$ cat src/rtl/ddr_cmd_scheduler_if.sv
`default_nettype none
// ============================================================================
// Module   : ddr_cmd_scheduler_if
// Brief    : Request channel, DDR command pins and status flags for the
//            DDR command scheduler.
// Revision : 1.0
// ============================================================================
interface ddr_cmd_scheduler_if #(
  parameter int BA_BITS   = 2,
  parameter int ADDR_BITS = 13,
  parameter int COL_BITS  = 10
);
  logic                 Req_valid;
  logic                 Req_we;
  logic [BA_BITS-1:0]   Req_bank;
  logic [ADDR_BITS-1:0] Req_row;
  logic [COL_BITS-1:0]  Req_col;
  logic                 Req_ready;

  logic                 Cke;
  logic                 Cs_n;
  logic                 Ras_n;
  logic                 Cas_n;
  logic                 We_n;
  logic [BA_BITS-1:0]   Ba;
  logic [ADDR_BITS-1:0] Addr;

  logic                 Init_done;
  logic                 Rd_issue;
  logic                 Wr_issue;
  logic                 Ref_issue;

  modport master (
    output Req_valid, Req_we, Req_bank, Req_row, Req_col,
    input  Req_ready, Cke, Cs_n, Ras_n, Cas_n, We_n, Ba, Addr,
    input  Init_done, Rd_issue, Wr_issue, Ref_issue
  );

  modport slave (
    input  Req_valid, Req_we, Req_bank, Req_row, Req_col,
    output Req_ready, Cke, Cs_n, Ras_n, Cas_n, We_n, Ba, Addr,
    output Init_done, Rd_issue, Wr_issue, Ref_issue
  );
endinterface
`default_nettype wire

$ cat src/rtl/ddr_cmd_scheduler.sv
`default_nettype none
// ============================================================================
// Module   : ddr_cmd_scheduler
// Brief    : Single-access DDR command scheduler: power-up init, ACTIVE then
//            READ/WRITE with auto-precharge, optional periodic refresh
//            (enabled by defining DDR_AUTO_REFRESH_EN).
// Revision : 1.0
// ============================================================================
module ddr_cmd_scheduler #(
  parameter int BA_BITS      = 2,
  parameter int ADDR_BITS    = 13,
  parameter int COL_BITS     = 10,
  parameter int INIT_WAIT    = 200,
  parameter int T_RCD        = 3,
  parameter int T_RW_DONE    = 6,
  parameter int T_RFC        = 10,
  parameter int REF_INTERVAL = 780,
  parameter logic [ADDR_BITS-1:0] MODE_REG = 13'h0022
) (
  input  logic                  Clk,
  input  logic                  Rst,
  ddr_cmd_scheduler_if.slave    bus
);

  localparam logic [3:0] CMD_NOP   = 4'b0111;
  localparam logic [3:0] CMD_ACT   = 4'b0011;
  localparam logic [3:0] CMD_READ  = 4'b0101;
  localparam logic [3:0] CMD_WRITE = 4'b0100;
  localparam logic [3:0] CMD_PRE   = 4'b0010;
  localparam logic [3:0] CMD_REF   = 4'b0001;
  localparam logic [3:0] CMD_LMR   = 4'b0000;

  localparam logic [ADDR_BITS-1:0] A10 = ADDR_BITS'(1024);
  localparam int WAIT_A   = (INIT_WAIT > T_RFC) ? INIT_WAIT : T_RFC;
  localparam int WAIT_B   = (T_RCD > T_RW_DONE) ? T_RCD : T_RW_DONE;
  localparam int WAIT_MAX = (WAIT_A > WAIT_B) ? WAIT_A : WAIT_B;
  localparam int TW       = $clog2(WAIT_MAX + 1);

  typedef enum logic [2:0] {
    S_INIT, S_IDLE, S_ACT, S_ACT_WAIT, S_RW, S_RW_WAIT, S_REF, S_REF_WAIT
  } state_t;

  state_t               state_q, state_d;
  logic [TW-1:0]        timer_q, timer_d;
  logic [3:0]           step_q, step_d;
  logic                 cke_q, cke_d;
  logic [3:0]           cmd_q, cmd_d;
  logic [BA_BITS-1:0]   ba_q, ba_d;
  logic [ADDR_BITS-1:0] addr_q, addr_d;
  logic                 init_done_q, init_done_d;
  logic                 ready_q, ready_d;
  logic                 rd_q, rd_d, wr_q, wr_d, ref_q, ref_d;
  logic                 we_q, we_d;
  logic [BA_BITS-1:0]   bank_q, bank_d;
  logic [COL_BITS-1:0]  col_q, col_d;
  logic                 pend_q, pend_d;
  logic                 ref_set;

`ifdef DDR_AUTO_REFRESH_EN
  localparam int RCW = $clog2(REF_INTERVAL + 1);
  logic [RCW-1:0] ref_cnt_q, ref_cnt_d;

  // Free-running once init completes; wraps to 0 on the cycle it flags a refresh.
  always_comb begin
    ref_cnt_d = ref_cnt_q;
    ref_set   = 1'b0;
    if (init_done_q) begin
      if (ref_cnt_q == RCW'(REF_INTERVAL - 1)) begin
        ref_cnt_d = '0;
        ref_set   = 1'b1;
      end else begin
        ref_cnt_d = ref_cnt_q + RCW'(1);
      end
    end
  end

  always_ff @(posedge Clk) begin
    if (Rst) ref_cnt_q <= '0;
    else     ref_cnt_q <= ref_cnt_d;
  end
`else
  assign ref_set = 1'b0;
`endif

  always_comb begin
    state_d     = state_q;
    timer_d     = timer_q + TW'(1);
    step_d      = step_q;
    cke_d       = cke_q;
    cmd_d       = CMD_NOP;
    ba_d        = '0;
    addr_d      = '0;
    init_done_d = init_done_q;
    rd_d        = 1'b0;
    wr_d        = 1'b0;
    ref_d       = 1'b0;
    we_d        = we_q;
    bank_d      = bank_q;
    col_d       = col_q;
    pend_d      = pend_q | ref_set;

    case (state_q)
      S_INIT: begin
        if (step_q == 4'd0) begin
          if (timer_q == TW'(INIT_WAIT - 1)) begin
            cke_d   = 1'b1;
            step_d  = 4'd1;
            timer_d = '0;
          end
        end else if (timer_q == TW'(T_RFC - 1)) begin
          // Steps 1..7 each close with one init command; step 8 closes init.
          timer_d = '0;
          step_d  = step_q + 4'd1;
          case (step_q)
            4'd1, 4'd4: begin cmd_d = CMD_PRE; addr_d = A10; end
            4'd2:       begin cmd_d = CMD_LMR; ba_d = BA_BITS'(1); end
            4'd3:       begin cmd_d = CMD_LMR; addr_d = MODE_REG | ADDR_BITS'(13'h0100); end
            4'd5, 4'd6: begin cmd_d = CMD_REF; ref_d = 1'b1; end
            4'd7:       begin cmd_d = CMD_LMR; addr_d = MODE_REG; end
            default:    begin init_done_d = 1'b1; state_d = S_IDLE; end
          endcase
        end
      end
      S_IDLE: begin
        timer_d = '0;
        if (pend_q) begin
          state_d = S_REF;
          cmd_d   = CMD_REF;
          ref_d   = 1'b1;
          pend_d  = ref_set;
        end else if (bus.Req_valid && ready_q) begin
          state_d = S_ACT;
          cmd_d   = CMD_ACT;
          ba_d    = bus.Req_bank;
          addr_d  = bus.Req_row;
          we_d    = bus.Req_we;
          bank_d  = bus.Req_bank;
          col_d   = bus.Req_col;
        end
      end
      S_ACT, S_ACT_WAIT: begin
        if (timer_q == TW'(T_RCD - 1)) begin
          state_d = S_RW;
          timer_d = '0;
          cmd_d   = we_q ? CMD_WRITE : CMD_READ;
          ba_d    = bank_q;
          addr_d  = ADDR_BITS'(col_q) | A10;
          rd_d    = !we_q;
          wr_d    = we_q;
        end else begin
          state_d = S_ACT_WAIT;
        end
      end
      S_RW, S_RW_WAIT: begin
        if (timer_q == TW'(T_RW_DONE - 1)) begin
          state_d = S_IDLE;
          timer_d = '0;
        end else begin
          state_d = S_RW_WAIT;
        end
      end
      S_REF, S_REF_WAIT: begin
        if (timer_q == TW'(T_RFC - 1)) begin
          state_d = S_IDLE;
          timer_d = '0;
        end else begin
          state_d = S_REF_WAIT;
        end
      end
      default: state_d = S_INIT;
    endcase

    ready_d = (state_d == S_IDLE) && !pend_d;
  end

  always_ff @(posedge Clk) begin
    if (Rst) begin
      state_q     <= S_INIT;
      timer_q     <= '0;
      step_q      <= '0;
      cke_q       <= 1'b0;
      cmd_q       <= CMD_NOP;
      ba_q        <= '0;
      addr_q      <= '0;
      init_done_q <= 1'b0;
      ready_q     <= 1'b0;
      rd_q        <= 1'b0;
      wr_q        <= 1'b0;
      ref_q       <= 1'b0;
      we_q        <= 1'b0;
      bank_q      <= '0;
      col_q       <= '0;
      pend_q      <= 1'b0;
    end else begin
      state_q     <= state_d;
      timer_q     <= timer_d;
      step_q      <= step_d;
      cke_q       <= cke_d;
      cmd_q       <= cmd_d;
      ba_q        <= ba_d;
      addr_q      <= addr_d;
      init_done_q <= init_done_d;
      ready_q     <= ready_d;
      rd_q        <= rd_d;
      wr_q        <= wr_d;
      ref_q       <= ref_d;
      we_q        <= we_d;
      bank_q      <= bank_d;
      col_q       <= col_d;
      pend_q      <= pend_d;
    end
  end

  assign bus.Cke       = cke_q;
  assign bus.Cs_n      = cmd_q[3];
  assign bus.Ras_n     = cmd_q[2];
  assign bus.Cas_n     = cmd_q[1];
  assign bus.We_n      = cmd_q[0];
  assign bus.Ba        = ba_q;
  assign bus.Addr      = addr_q;
  assign bus.Init_done = init_done_q;
  assign bus.Req_ready = ready_q;
  assign bus.Rd_issue  = rd_q;
  assign bus.Wr_issue  = wr_q;
  assign bus.Ref_issue = ref_q;

endmodule
`default_nettype wire
$ cat src/flat_wrapper.sv
// flat-port wrapper written by rule: the top's interface ports become plain ports
module ddr_cmd_scheduler_flat 
#(
  parameter int BA_BITS      = 2,
  parameter int ADDR_BITS    = 13,
  parameter int COL_BITS     = 10,
  parameter int INIT_WAIT    = 200,
  parameter int T_RCD        = 3,
  parameter int T_RW_DONE    = 6,
  parameter int T_RFC        = 10,
  parameter int REF_INTERVAL = 780,
  parameter logic [ADDR_BITS-1:0] MODE_REG = 13'h0022
)
  (Clk, Rst, bus_Req_valid, bus_Req_we, bus_Req_bank, bus_Req_row, bus_Req_col, bus_Req_ready, bus_Cke, bus_Cs_n, bus_Ras_n, bus_Cas_n, bus_We_n, bus_Ba, bus_Addr, bus_Init_done, bus_Rd_issue, bus_Wr_issue, bus_Ref_issue);
  ddr_cmd_scheduler_if #(.BA_BITS(BA_BITS), .ADDR_BITS(ADDR_BITS), .COL_BITS(COL_BITS)) bus_i ();
  input  logic Clk;
  input  logic Rst;
  input wire logic [$bits(bus_i.Req_valid)-1:0] bus_Req_valid;
  input wire logic [$bits(bus_i.Req_we)-1:0] bus_Req_we;
  input wire logic [$bits(bus_i.Req_bank)-1:0] bus_Req_bank;
  input wire logic [$bits(bus_i.Req_row)-1:0] bus_Req_row;
  input wire logic [$bits(bus_i.Req_col)-1:0] bus_Req_col;
  output wire logic [$bits(bus_i.Req_ready)-1:0] bus_Req_ready;
  output wire logic [$bits(bus_i.Cke)-1:0] bus_Cke;
  output wire logic [$bits(bus_i.Cs_n)-1:0] bus_Cs_n;
  output wire logic [$bits(bus_i.Ras_n)-1:0] bus_Ras_n;
  output wire logic [$bits(bus_i.Cas_n)-1:0] bus_Cas_n;
  output wire logic [$bits(bus_i.We_n)-1:0] bus_We_n;
  output wire logic [$bits(bus_i.Ba)-1:0] bus_Ba;
  output wire logic [$bits(bus_i.Addr)-1:0] bus_Addr;
  output wire logic [$bits(bus_i.Init_done)-1:0] bus_Init_done;
  output wire logic [$bits(bus_i.Rd_issue)-1:0] bus_Rd_issue;
  output wire logic [$bits(bus_i.Wr_issue)-1:0] bus_Wr_issue;
  output wire logic [$bits(bus_i.Ref_issue)-1:0] bus_Ref_issue;
  assign bus_i.Req_valid = bus_Req_valid;
  assign bus_i.Req_we = bus_Req_we;
  assign bus_i.Req_bank = bus_Req_bank;
  assign bus_i.Req_row = bus_Req_row;
  assign bus_i.Req_col = bus_Req_col;
  assign bus_Req_ready = bus_i.Req_ready;
  assign bus_Cke = bus_i.Cke;
  assign bus_Cs_n = bus_i.Cs_n;
  assign bus_Ras_n = bus_i.Ras_n;
  assign bus_Cas_n = bus_i.Cas_n;
  assign bus_We_n = bus_i.We_n;
  assign bus_Ba = bus_i.Ba;
  assign bus_Addr = bus_i.Addr;
  assign bus_Init_done = bus_i.Init_done;
  assign bus_Rd_issue = bus_i.Rd_issue;
  assign bus_Wr_issue = bus_i.Wr_issue;
  assign bus_Ref_issue = bus_i.Ref_issue;
  ddr_cmd_scheduler #(.BA_BITS(BA_BITS), .ADDR_BITS(ADDR_BITS), .COL_BITS(COL_BITS), .INIT_WAIT(INIT_WAIT), .T_RCD(T_RCD), .T_RW_DONE(T_RW_DONE), .T_RFC(T_RFC), .REF_INTERVAL(REF_INTERVAL), .MODE_REG(MODE_REG)) u_core (.Clk(Clk), .Rst(Rst), .bus(bus_i));
endmodule
$ cat config.mk
export PLATFORM = ihp-sg13g2
export DESIGN_NAME = ddr_cmd_scheduler_flat
export DESIGN_NICKNAME = d
export VERILOG_FILES = /design/src/rtl/ddr_cmd_scheduler_if.sv /design/src/rtl/ddr_cmd_scheduler.sv /design/src/flat_wrapper.sv
export SDC_FILE = /design/constraint.sdc
export NUM_CORES = 1
export LEC_CHECK = 0
export BUFFER_PORTS_ARGS = -buffer_cell sg13g2_buf_2
export CAP_MARGIN = 30
export CORE_ASPECT_RATIO = 2
export CORE_MARGIN = 35
export CORE_UTILIZATION = 55
export DETAILED_ROUTE_END_ITERATION = 8
export HOLD_SLACK_MARGIN = 0.06
export PLACE_DENSITY = 0.81
export SETUP_SLACK_MARGIN = 0.4
export SYNTH_ARGS = -nofsm -noshare
export SYNTH_HDL_FRONTEND = slang
export SYNTH_SLANG_ARGS = --single-unit
$ cat constraint.sdc
create_clock -name Clk -period 1.4 [get_ports Clk]
set_clock_uncertainty 0.05 [all_clocks]
set_input_delay 0.07 -clock Clk [delete_from_list [all_inputs] [get_ports Clk]]
set_output_delay 0.07 -clock Clk [all_outputs]
set_load 0.01 [all_outputs]
[After elaboration in Yosys (flattened, before gate mapping)]
Index checks and enable logic that the tools add are counted.
Storage, ports and cells
  word-level logic and storage cells: 108
  register bits after elaboration: 54
  output and inout bits: 25
  input port bits: 29
Cells by class
  bitwise logic cells: 5
  reduce and logical (&&, ||, !) cells: 19
  equality and inequality tests: 20
  add/sub/neg operators: 2
  muxes and demuxes: 46
Operators with widths (number)
  two-way mux 13 bit: 4
  two-way mux 8 bit: 5
  one-hot mux 8 bit (5 select lines): 1
  one-hot mux 13 bit (3 select lines): 1
  one-hot mux 11 bit (3 select lines): 1
  two-way mux 4 bit: 7
  two-way mux 3 bit: 9
  equality test 4 x 3 -> 1 bit, second input constant: 4
  one-hot mux 3 bit (5 select lines): 1
  equality test 3 bit, second input constant: 4
  one-hot mux 4 bit (3 select lines): 1
  two-way mux 11 bit: 1
  two-way mux 2 bit: 5
  OR reduction 2 bit: 5
  one-hot mux 3 bit (3 select lines): 1
  AND reduction 3 bit: 3
  adder 8 x 1 -> 8 bit, second input constant: 1
  equality test 4 x 2 -> 1 bit, second input constant: 2
  equality test 8 x 2 -> 1 bit, second input constant: 1
  equality test 8 x 3 -> 1 bit, second input constant: 1
  equality test 8 x 4 -> 1 bit, second input constant: 1
  equality test 8 bit, second input constant: 1
  two-way mux 1 bit: 7
  OR reduction 7 bit: 1
  other kinds (15): 24

[Depth between registers and ports, before layout]
Gate-level depths: netlist (run 1).
  word-level depth: 8
  mapped depth: 8
  gate-level depth less buffers: 5

[Worst setup path after synthesis (run 1)]
Ideal clock, no wire load.
  kind: register to register
  start: reg u_core.timer_q[0]
  end: reg u_core.addr_q[10] (netlist: u_core.bus.Addr[10])
  path slack: 261 ps
  cell stages (with the launch flop): 6
  path buffers: 0
  data arrival time: 959 ps
  clock period less this slack: 1139 ps
  required time: 1221 ps
  setup time: 129 ps
  cell sequence: dfrbpq_1 -> nor2b_1 -> nand4_1 -> nor4_1 -> a21oi_1 -> a21oi_1
On the way
  cells in the longest elaborated chain, start to end: 4
  elaborated cells on any way between the ends: 6
  classes of those cells: eq/ne (2); mux (4)
RTL lines
  start: declaration: RTL line ddr_cmd_scheduler.sv:44  | logic [TW-1:0] timer_q, timer_d;
  start signal: assignment: RTL line ddr_cmd_scheduler.sv:196  | timer_q <= timer_d;
  equality test 8 x 4 -> 1 bit: RTL line ddr_cmd_scheduler.sv:110  | end else if (timer_q == TW'(T_RFC - 1)) begin
  two-way mux 13 bit: RTL line ddr_cmd_scheduler.sv:110
  two-way mux 13 bit: RTL line ddr_cmd_scheduler.sv:104  | if (step_q == 4'd0) begin
  one-hot mux 13 bit (3 select lines) *: RTL line ddr_cmd_scheduler.sv:102  | case (state_q)
  end signal: assignment: RTL line ddr_cmd_scheduler.sv:201  | addr_q <= addr_d;
  end: declaration: RTL line ddr_cmd_scheduler.sv:49  | logic [ADDR_BITS-1:0] addr_q, addr_d;
Every way passes the cells marked *; elsewhere a longest branch is shown, timed or not.
A chain may end at the register's enable or synchronous reset.

[Final worst setup path (run 1)]
  start: reg u_core.timer_q[6]
  end: reg u_core.step_q[1]
On the way
  cells in the longest elaborated chain, start to end: 3
  elaborated cells on any way between the ends: 5
  classes of those cells: eq/ne (3); reduce/logical (2)
RTL lines
  equality test 8 bit or equality test 8 x 4 -> 1 bit (tied branches): RTL line ddr_cmd_scheduler.sv:105, ddr_cmd_scheduler.sv:110
  inequality test 2 bit (no line) or nonzero test 2 bit (tied branches)
  AND reduction 3 bit (no line) *
  end signal: assignment: RTL line ddr_cmd_scheduler.sv:197  | step_q <= step_d;
  end: declaration: RTL line ddr_cmd_scheduler.sv:45  | logic [3:0] step_q, step_d;
Marked as above.

==> results of run 1 <==
## sequential cells by signal, summed over array words and instances, names as in the netlist
signal / count
u_core.bus.Addr: 13
u_core.col_q: 10
u_core.timer_q: 8
u_core.step_q: 4
u_core.cmd_q: 3
u_core.state_q: 3
u_core.bank_q: 2
u_core.bus.Ba: 2
u_core.bus.Cke: 1
u_core.bus.Init_done: 1
u_core.bus.Rd_issue: 1
u_core.bus.Ref_issue: 1
u_core.bus.Req_ready: 1
u_core.bus.Wr_issue: 1
u_core.pend_q: 1
u_core.we_q: 1
## critical path, cell delays in order, from the launching register on
cell,delay (ns)
dfrbpq_2,0.21
nor4_2,0.17
buf_2,0.14
nand4_1,0.12
buf_2,0.15
a21oi_2,0.10
xnor2_1,0.10
nor2_1,0.10
## routing by layer
metal	wire length (microns)	GRT usage, %	part of all wire, %	vias to the layer above
Metal5	0	0	0	-
Metal4	2010	0.271	14	2
Metal3	5120	7.79	34	241
Metal2	7730	19.0	52	1386
Metal1	-	-	-	1308
## cell usage in the layout, fill, tap and decap left out, types with 3 or more instances in the layout
master         instances
nand2b_1               8
a221oi_1               3
xor2_1                 3
nor3_2                 7
or4_1                  3
inv_1                 13
nor2_2                 9
and2_1                 3
nand3b_1               3
dfrbpq_1              42
a21oi_2               21
nor2b_2                3
nand2_2               29
nand2_1                9
nor2_1                19
nor4_2                 4
dlygate4sd3_1         27
tiehi                 53
nand3_1                8
xnor2_1                7
buf_2                 67
o21ai_1                3
a21oi_1                9
buf_1                 45
buf_8                 13
a22oi_1               11
dfrbpq_2              11
nand4_1                8
buf_4                 10
or2_1                  4
## final timing paths
kind | start | endpoint | cells past startpoint
worst min register to register | u_core.bus.Init_done$_SDFFE_PP0P_ | u_core.bus.Init_done$_SDFFE_PP0P_ | 2
worst max-delay path | u_core.timer_q[6]$_SDFF_PP0_ | u_core.step_q[1]$_SDFFE_PP0P_ | 7
worst max register to register | u_core.timer_q[6]$_SDFF_PP0_ | u_core.step_q[1]$_SDFFE_PP0P_ | 7
worst min-delay path | Rst | u_core.timer_q[5]$_SDFF_PP0_ | 3
## cells by family (layout without fill, tap and decap cells)
logic type	count (synthesis)	after routing
and+or+nand+nor	129	129
DFF	53	53
AOI/OAI and AO/OA	47	47
buffers and inverters	28	176
xor gates and xnor gates	10	10
other	2	54
muxes	1	1
## timing repair
action	CTS	global route
gates resized for setup	72	27
pin swaps	43	27
endpoints found under the hold margin	31	0
hold buffers	27	0
endpoints found under the setup margin	49	53
setup buffers	30	14
## layout make-up
type,instances,share of cell area [%]
sequential,53,37.0
clock buffer,13,2.26
clock inverter,3,0.231
inverter,10,0.770
multi-input combinational,187,30.0
tie,54,5.54
timing repair buffer,150,24.2
## power breakdown
part	switching (mW)	internal, mW	total, mW
logic	0.0806	0.0871	0.168
clock network	0.358	0.276	0.635
registers	0.00867	2.04	2.04
total	0.448	2.40	2.85
==> reports/results.tsv, run 1 <==
stage	metric	value	unit
clock_network	TritonCTS clock tree	done	
clock_network	cts bufs inserted	9	
floorplan	overall die width	135	microns
synthesis	Mean Syn Cell Area	17.2	sq um
detailed_routing	post-detailed-route count of antenna-violating nets	0	
floorplan	Starting Density	57.4	%
sta	final hold violations	0	
grt	first-pass GRT wire length	18700	microns
critical_path	reg-to-reg slack, setup	0.13	ns
synthesis	Unique masters post-synth	35	
synthesis	#FFs+latches synth	53	
floorplan	Die Y	200	microns
sta	Max Slew Vio Count	0	
detailed_routing	Vias/cell	6.25	
sta	minimum clock period	1.27	ns
critical_path	worst-path maximum fanout	5	
sta	worst relative slew slack	88.7	%
place	# port buffers	52	
sta	Setup WS post-layout	0.128	ns
grt	largest net degree at the start of global routing	9	
sta	RSZ-0062 raised after global routing	yes	
synthesis	Compound-Gate Fraction of Synth Area	10.1	%
clock_network	Root Buffer	buf_4	
power	maximum vdd drop	4180	uV
floorplan	core area	8080	sq um
place	placed cell count	383	
critical_path	startpoint types	flop	
detailed_routing	DR vias	2937	
critical_path	Worst EP required	1.45	ns
synthesis	top post-synthesis cells by area	dfrbpq_1 56%, nand2_1 5.9%, a21oi_1 5.7%	
final_layout	multi-input logic area	2120	sq um
sta	Worst-Margin Slew	0.284	ns
sta	max-fanout violation count	0	
critical_path	critical path class	flop to flop	
sta	Max Clock Freq	786	MHz
synthesis	mux contribution to synthesized area	0.391	%
outcome	status	complete, no violations	
synthesis	Seq/Total Area, Yosys	55.9	%
synthesis	area share of the largest cell type after synthesis	55.9	%
synthesis	XOR/XNOR Fraction of Synth Area	3.13	%
worst_hold_path	Tightest Hold Check Type	input port to flop	
clock_network	worst skew pair latency	0.24	ns
synthesis	Synth area leader	dfrbpq_1	
final_layout	Final Core Density	87.5	%
place	DP Area	5580	sq um
floorplan	die area	27000	sq um
critical_path	type of element capturing the critical path	flop	
final_layout	Design Area, Final	7070	sq um
sta	Final Setup Violations	0	
synthesis	Cell Area, Synth	4640	sq um
clock_network	total clock sinks	53	
place	dpl ws	0.0620	ns
power	leak pwr	131	nW
synthesis	list of most frequent post-synthesis cells	53 x dfrbpq_1, 38 x nand2_1, 29 x a21oi_1, 27 x nor2_1, 11 x a22oi_1	
synthesis	most numerous cell in the Yosys netlist	dfrbpq_1	
detailed_routing	WL/cell	31.6	microns
sta	setup TNS	0	ns
synthesis	Yosys Warn Count	1	
power	Pwr per Cell Area	403	nW/um^2
power	Tot Pwr	2.85	mW
detailed_routing	Post-Route WL	14900	microns
final_layout	fillers	225	
sta	final hold slack	0.0959	ns
floorplan	Taps Inserted	0	
detailed_routing	initial drt markers	263	
clock_network	Longest Clk Path Bufs	2	
sta	fin crit share	90.8	%
final_layout	area grow syn2layout	52.3	%
final_layout	ant diodes	0	
synthesis	main combinational cell family by area after synthesis	simple AND/OR/NAND/NOR gates	
critical_path	crit path DAT	1.33	ns
grt	vias in the first global route	2531	
clock_network	CTS H-tree depth	3	
final_layout	ratio of cells with drive above 1 in the final layout	37.9	%
flow_run	Max Cap Viol	0	
grt	gr usage total	6.44	%
synthesis	Mapped Cells	270	
final_layout	Final Instance Count excl. Fillers	470	
clock_network	clk slew on worst S/H paths	0.05	ns
synthesis	ys flop type	dfrbpq_1	
floorplan	# IOs	54	
floorplan	Rows	33	
detailed_routing	residual DRC count	0	
final_layout	sequential cell area	2620	sq um
grt	initial antenna violation count	0	
detailed_routing	first-pass iteration count of the detailed router	5	
place	hpwl dp	8630	microns
synthesis	area share of and/or/nand/nor cells after synthesis	25.0	%
place	placer congestion estimate	0.509	
grt	grt ovf	0	
final_layout	NumNets Final	494	
Note: power is estimated with default switching activity, not from simulation.
==> inputs of run 2 (changes only) <==
--- a/config.mk
+++ b/config.mk
@@ -5,6 +5,7 @@
 export SDC_FILE = /design/constraint.sdc
 export NUM_CORES = 1
 export LEC_CHECK = 0
+export ABC_AREA = 1
 export BUFFER_PORTS_ARGS = -buffer_cell sg13g2_buf_2
 export CAP_MARGIN = 30
 export CORE_ASPECT_RATIO = 2
==> reports/results.tsv, run 2 <==
stage	metric	value	unit
sta	Setup WS post-layout	0.136	ns
synthesis	#FFs+latches synth	53	
clock_network	worst skew pair latency	0.25	ns
synthesis	area share of the largest cell type after synthesis	54.9	%
sta	RSZ-0062 raised after global routing	yes	
flow_run	Max Cap Viol	0	
clock_network	TritonCTS clock tree	done	
detailed_routing	Post-Route WL	16000	microns
outcome	status	complete, no violations	
synthesis	most numerous cell in the Yosys netlist	nor2_1	
power	Pwr per Cell Area	391	nW/um^2
synthesis	Unique masters post-synth	29	
sta	max-fanout violation count	0	
detailed_routing	WL/cell	30.8	microns
place	placer congestion estimate	0.534	
grt	initial antenna violation count	0	
critical_path	critical path class	flop to flop	
synthesis	Mapped Cells	309	
synthesis	ys flop type	dfrbpq_1	
final_layout	ratio of cells with drive above 1 in the final layout	32.5	%
place	dpl ws	0.107	ns
synthesis	XOR/XNOR Fraction of Synth Area	0.921	%
final_layout	max reg flops	13	
critical_path	crit path DAT	1.32	ns
critical_path	Worst EP required	1.46	ns
sta	minimum clock period	1.26	ns
synthesis	Compound-Gate Fraction of Synth Area	10.2	%
detailed_routing	residual DRC count	0	
clock_network	cts bufs inserted	9	
critical_path	Reg2Reg Depth	9	
grt	first-pass GRT wire length	18500	microns
floorplan	overall die width	136	microns
final_layout	NumNets Final	548	
critical_path	launch point of the worst reg-to-reg path	u_core.timer_q[4]$_SDFF_PP0_	
grt	grt ovf	0	
critical_path	reg2reg end	u_core.bus.Addr[1]$_SDFF_PP0_	
synthesis	mux contribution to synthesized area	0	%
critical_path	worst-path maximum fanout	4	
detailed_routing	first-pass iteration count of the detailed router	5	
place	hpwl dp	8410	microns
sta	setup TNS	0	ns
detailed_routing	DR vias	3262	
synthesis	Synth area leader	dfrbpq_1	
detailed_routing	Vias/cell	6.27	
grt	gr usage total	6.32	%
grt	largest net degree at the start of global routing	9	
critical_path	startpoint types	flop	
place	DP Area	5640	sq um
final_layout	Final Instance Count excl. Fillers	520	
floorplan	die area	27300	sq um
floorplan	Starting Density	58.1	%
sta	final hold violations	0	
worst_hold_path	Tightest Hold Check Type	input port to flop	
place	# port buffers	52	
grt	vias in the first global route	2591	
synthesis	top post-synthesis cells by area	dfrbpq_1 55%, nor2_1 9.7%, nand2_1 6.1%	
sta	worst relative slew slack	91.0	%
synthesis	Mean Syn Cell Area	15.3	sq um
worst_hold_path	Hold Path Sink	u_core.bus.Addr[11]$_SDFF_PP0_	
floorplan	Taps Inserted	0	
worst_hold_path	hold depth	3	
synthesis	Yosys Warn Count	1	
detailed_routing	initial drt markers	367	
sta	Max Slew Vio Count	0	
synthesis	area share of and/or/nand/nor cells after synthesis	26.5	%
synthesis	list of most frequent post-synthesis cells	63 x nor2_1, 53 x dfrbpq_1, 40 x nand2_1, 32 x inv_1, 29 x a21oi_1	
synthesis	Seq/Total Area, Yosys	54.9	%
final_layout	most common cell after layout, fill and taps aside	buf_2	
power	maximum vdd drop	5380	uV
detailed_routing	post-detailed-route count of antenna-violating nets	0	
sta	final hold slack	0.0509	ns
final_layout	most frequent cells in the layout	61 x buf_2, 54 x buf_1, 53 x tiehi	
sta	Max Clock Freq	791	MHz
critical_path	reg-to-reg slack, setup	0.14	ns
power	leak pwr	134	nW
floorplan	Die Y	201	microns
final_layout	Design Area, Final	7190	sq um
final_layout	ant diodes	0	
floorplan	Rows	33	
synthesis	main combinational cell family by area after synthesis	simple AND/OR/NAND/NOR gates	
floorplan	# IOs	54	
clock_network	Root Buffer	buf_4	
worst_hold_path	Hold Path Origin	Rst	
place	placed cell count	422	
final_layout	area grow syn2layout	52.0	%
clock_network	Longest Clk Path Bufs	2	
clock_network	CTS H-tree depth	3	
sta	Final Setup Violations	0	
sta	Worst-Margin Slew	0.227	ns
clock_network	total clock sinks	53	
sta	fin crit share	90.3	%
critical_path	type of element capturing the critical path	flop	
synthesis	Cell Area, Synth	4730	sq um
clock_network	clk slew on worst S/H paths	0.06	ns
floorplan	core area	8140	sq um
## run 2: cell families (layout without fill, tap and decap cells)
logic type	after synthesis	count (layout)
and+or+nand+nor	153	153
AOI/OAI and AO/OA	51	51
DFF	53	53
buffers and inverters	47	206
other	2	54
xor gates and xnor gates	3	3
## run 2: final cells by class
cell class                 count  area, sq um
sequential                    53         2610
multi-input combinational    207         2020
timing repair buffer         156         1770
fill                         218          954
tie                           54          392
inverter                      38          249
clock buffer                   9          131
clock inverter                 3         16.3
## run 2: worst max-delay path by stage
stage / start / endpoint
detailed placement: u_core.state_q[2]$_SDFF_PP0_ / u_core.step_q[2]$_SDFFE_PP0P_
finish: u_core.timer_q[4]$_SDFF_PP0_ / u_core.bus.Addr[1]$_SDFF_PP0_
floorplan: u_core.timer_q[0]$_SDFF_PP0_ / u_core.bus.Addr[9]$_SDFF_PP0_
global route: u_core.timer_q[4]$_SDFF_PP0_ / u_core.bus.Addr[1]$_SDFF_PP0_
CTS: u_core.state_q[2]$_SDFF_PP0_ / u_core.step_q[2]$_SDFFE_PP0P_
global placement: u_core.state_q[1]$_SDFF_PP0_ / u_core.step_q[3]$_SDFFE_PP0P_
## run 2: per-stage QoR
stage | utilization [%] | total power [mW]
global placement | 69.3 | 2.15
CTS | 82.2 | 2.76
global route | 88.3 | 2.88
floorplan | - | 2.11
detailed placement | 69.3 | 2.15
finish | 88.3 | 2.81
## run 2: layer usage
layer   track usage (%)  wire length, microns  vias to the layer above
Metal4            0.353                  2250                        8
Metal1                -                     -                     1409
Metal3             7.25                  5050                      326
Metal2             19.0                  8650                     1519
Metal5                0                    72                        -
## run 2: worst max-delay path, cell delays in order (launching register included)
cell	delay (ns)
dfrbpq_1	0.22
nor2_2	0.09
nand2_2	0.09
inv_2	0.09
nand3_1	0.15
buf_1	0.12
buf_8	0.09
nor2_2	0.06
nor2_1	0.06
nor2_1	0.09
## run 2: power breakdown
group | internal (mW) | switching [mW]
Combinational | 0.0766 | 0.0846
Sequential | 2.03 | 0.00509
Clock | 0.244 | 0.366
## run 2: repair_timing
action,in CTS,in global routing
endpoints found under the hold margin,29,4
pin swaps,25,24
setup buffers,34,25
hold buffers,26,1
gates resized for setup,53,49
endpoints found under the setup margin,50,52
==> inputs of run 3 (changes only) <==
--- a/config.mk
+++ b/config.mk
@@ -14,6 +14,7 @@
 export DETAILED_ROUTE_END_ITERATION = 8
 export HOLD_SLACK_MARGIN = 0.06
 export PLACE_DENSITY = 0.81
+export RECOVER_POWER = 50
 export SETUP_SLACK_MARGIN = 0.4
 export SYNTH_ARGS = -nofsm -noshare
 export SYNTH_HDL_FRONTEND = slang
==> reports/results.tsv, run 3 (synthesis gave the netlist of run 2 again) <==
stage	metric	value	unit
final_layout	Design Area, Final	7130	sq um
detailed_routing	WL/cell	30.8	microns
final_layout	Final Core Density	87.6	%
final_layout	ratio of cells with drive above 1 in the final layout	27.1	%
sta	setup TNS	0	ns
critical_path	critical path's slowest cell	dfrbpq_1	
sta	Max Clock Freq	762	MHz
final_layout	most common cell after layout, fill and taps aside	buf_1	
critical_path	type of element capturing the critical path	flop	
critical_path	Worst EP required	1.48	ns
final_layout	NumNets Final	548	
floorplan	# IOs	54	
floorplan	Die Y	201	microns
clock_network	total clock sinks	53	
detailed_routing	initial drt markers	380	
detailed_routing	first-pass iteration count of the detailed router	4	
clock_network	CTS H-tree depth	3	
detailed_routing	WL Metal3	5140	microns
critical_path	critical path class	flop to flop	
detailed_routing	residual DRC count	0	
flow_run	Max Cap Viol	0	
sta	fin crit share	93.8	%
clock_network	cts bufs inserted	9	
worst_hold_path	Tightest Hold Check Type	input port to flop	
grt	first-pass GRT wire length	18500	microns
sta	Max Slew Vio Count	0	
clock_network	Longest Clk Path Bufs	2	
sta	worst relative slew slack	90.9	%
detailed_routing	Post-Route WL	16000	microns
power	Pwr per Cell Area	394	nW/um^2
final_layout	max reg flops	13	
critical_path	WP buf/inv	3	
place	placer congestion estimate	0.534	
grt	gr usage total	6.32	%
sta	Worst-Margin Slew	0.228	ns
grt	vias in the first global route	2591	
final_layout	area grow syn2layout	50.7	%
sta	final hold violations	0	
power	maximum vdd drop	5350	uV
critical_path	worst path cell trace	nor2_1 -> nand2_2 -> nor3_2 -> buf_2 -> buf_8 -> inv_8 -> o21ai_1 -> a21oi_1	
final_layout	most frequent cells in the layout	78 x buf_1, 53 x tiehi, 45 x dfrbpq_1	
final_layout	multi-input logic area	2010	sq um
outcome	status	complete, no violations	
place	hpwl dp	8410	microns
place	DP Area	5640	sq um
grt	largest net degree at the start of global routing	9	
detailed_routing	Vias/cell	6.28	
final_layout	sequential cell area	2610	sq um
clock_network	Root Buffer	buf_4	
sta	Final Setup Violations	0	
critical_path	worst-path maximum fanout	8	
final_layout	ant diodes	0	
detailed_routing	Metal4 WL	2140	microns
critical_path	crit path DAT	1.39	ns
sta	RSZ-0062 raised after global routing	yes	
grt	initial antenna violation count	0	
clock_network	clk slew on worst S/H paths	0.05	ns
floorplan	Taps Inserted	0	
detailed_routing	DR vias	3266	
detailed_routing	Metal2 WL	8700	microns
grt	grt ovf	0	
floorplan	overall die width	136	microns
detailed_routing	post-detailed-route count of antenna-violating nets	0	
critical_path	startpoint types	flop	
place	# port buffers	52	
clock_network	worst skew pair latency	0.25	ns
floorplan	Starting Density	58.1	%
floorplan	core area	8140	sq um
final_layout	fillers	241	
critical_path	CP delay by family, top	simple AND/OR/NAND/NOR gates	
floorplan	Rows	33	
sta	minimum clock period	1.31	ns
critical_path	Slowest Stage Delay on Critical Path	0.20	ns
sta	max-fanout violation count	0	
power	leak pwr	133	nW
clock_network	TritonCTS clock tree	done	
floorplan	die area	27300	sq um
==> run 3: cell types whose count changed in the layout (fill, tap and decap cells not counted) <==
cell      delta
inv_4        -1
dfrbpq_1     +1
nor2_2       -2
buf_1       +24
nor2_1       +2
dfrbpq_2     -1
inv_1        +1
buf_2       -24
==> run 3: final cells by class <==
class,count,area share [%]
multi-input combinational,207,28.2
clock inverter,3,0.229
timing repair buffer,156,24.2
sequential,53,36.6
tie,54,5.50
clock buffer,9,1.83
inverter,38,3.41
==> run 3: stage by stage <==
step | setup WS (ns) | instances | hold slack [ns] | total power, mW
3_5_place_dp | 0.107 | 422 | 0.186 | 2.15
3_3_place_gp | 0.137 | 422 | 0.184 | 2.15
4_1_cts | 0.320 | 494 | 0.0662 | 2.76
6_report | 0.0871 | 520 | 0.0476 | 2.81
2_1_floorplan | 0.401 | 361 | 0.116 | 2.11
5_1_grt | 0.0403 | 520 | 0.0255 | 2.88
==> run 3: power breakdown <==
part | switching, mW | internal [mW]
clock | 0.368 | 0.244
combinational | 0.0841 | 0.0761
sequential | 0.00508 | 2.03
==> run 3: repair_timing <==
| action | CTS | global route |
|---|---|---|
| endpoints found under the hold margin | 29 | 4 |
| gates resized for setup | 53 | 49 |
| pin swaps | 25 | 24 |
| setup endpoints to repair | 50 | 52 |
| hold buffers | 26 | 1 |
| setup buffers | 34 | 25 |
==> run 3: path summary, 6_finish.rpt <==
check	start	end	slack [ns]	cells after the start
max	u_core.state_q[1]$_SDFF_PP0_	u_core.col_q[5]$_SDFFE_PP0P_	0.09	8
max reg2reg	u_core.state_q[1]$_SDFF_PP0_	u_core.col_q[5]$_SDFFE_PP0P_	0.09	8
min	Rst	u_core.bus.Addr[11]$_SDFF_PP0_	0.05	3
min reg2reg	u_core.we_q$_SDFFE_PP0P_	u_core.bus.Rd_issue$_SDFF_PP0_	0.24	1
==> run 3: worst register-to-register path, stage delays in order (launching register included) <==
cell	delay, ns
dfrbpq_1	0.20
nor2_1	0.15
nand2_2	0.10
nor3_2	0.17
buf_2	0.16
buf_8	0.09
inv_8	0.03
o21ai_1	0.17
a21oi_1	0.08
==> run 3: routing by layer <==
layer,track usage [%],share of wire [%]
Metal3,7.25,32
Metal2,19.0,54
Metal4,0.353,13
Metal5,0,0.063
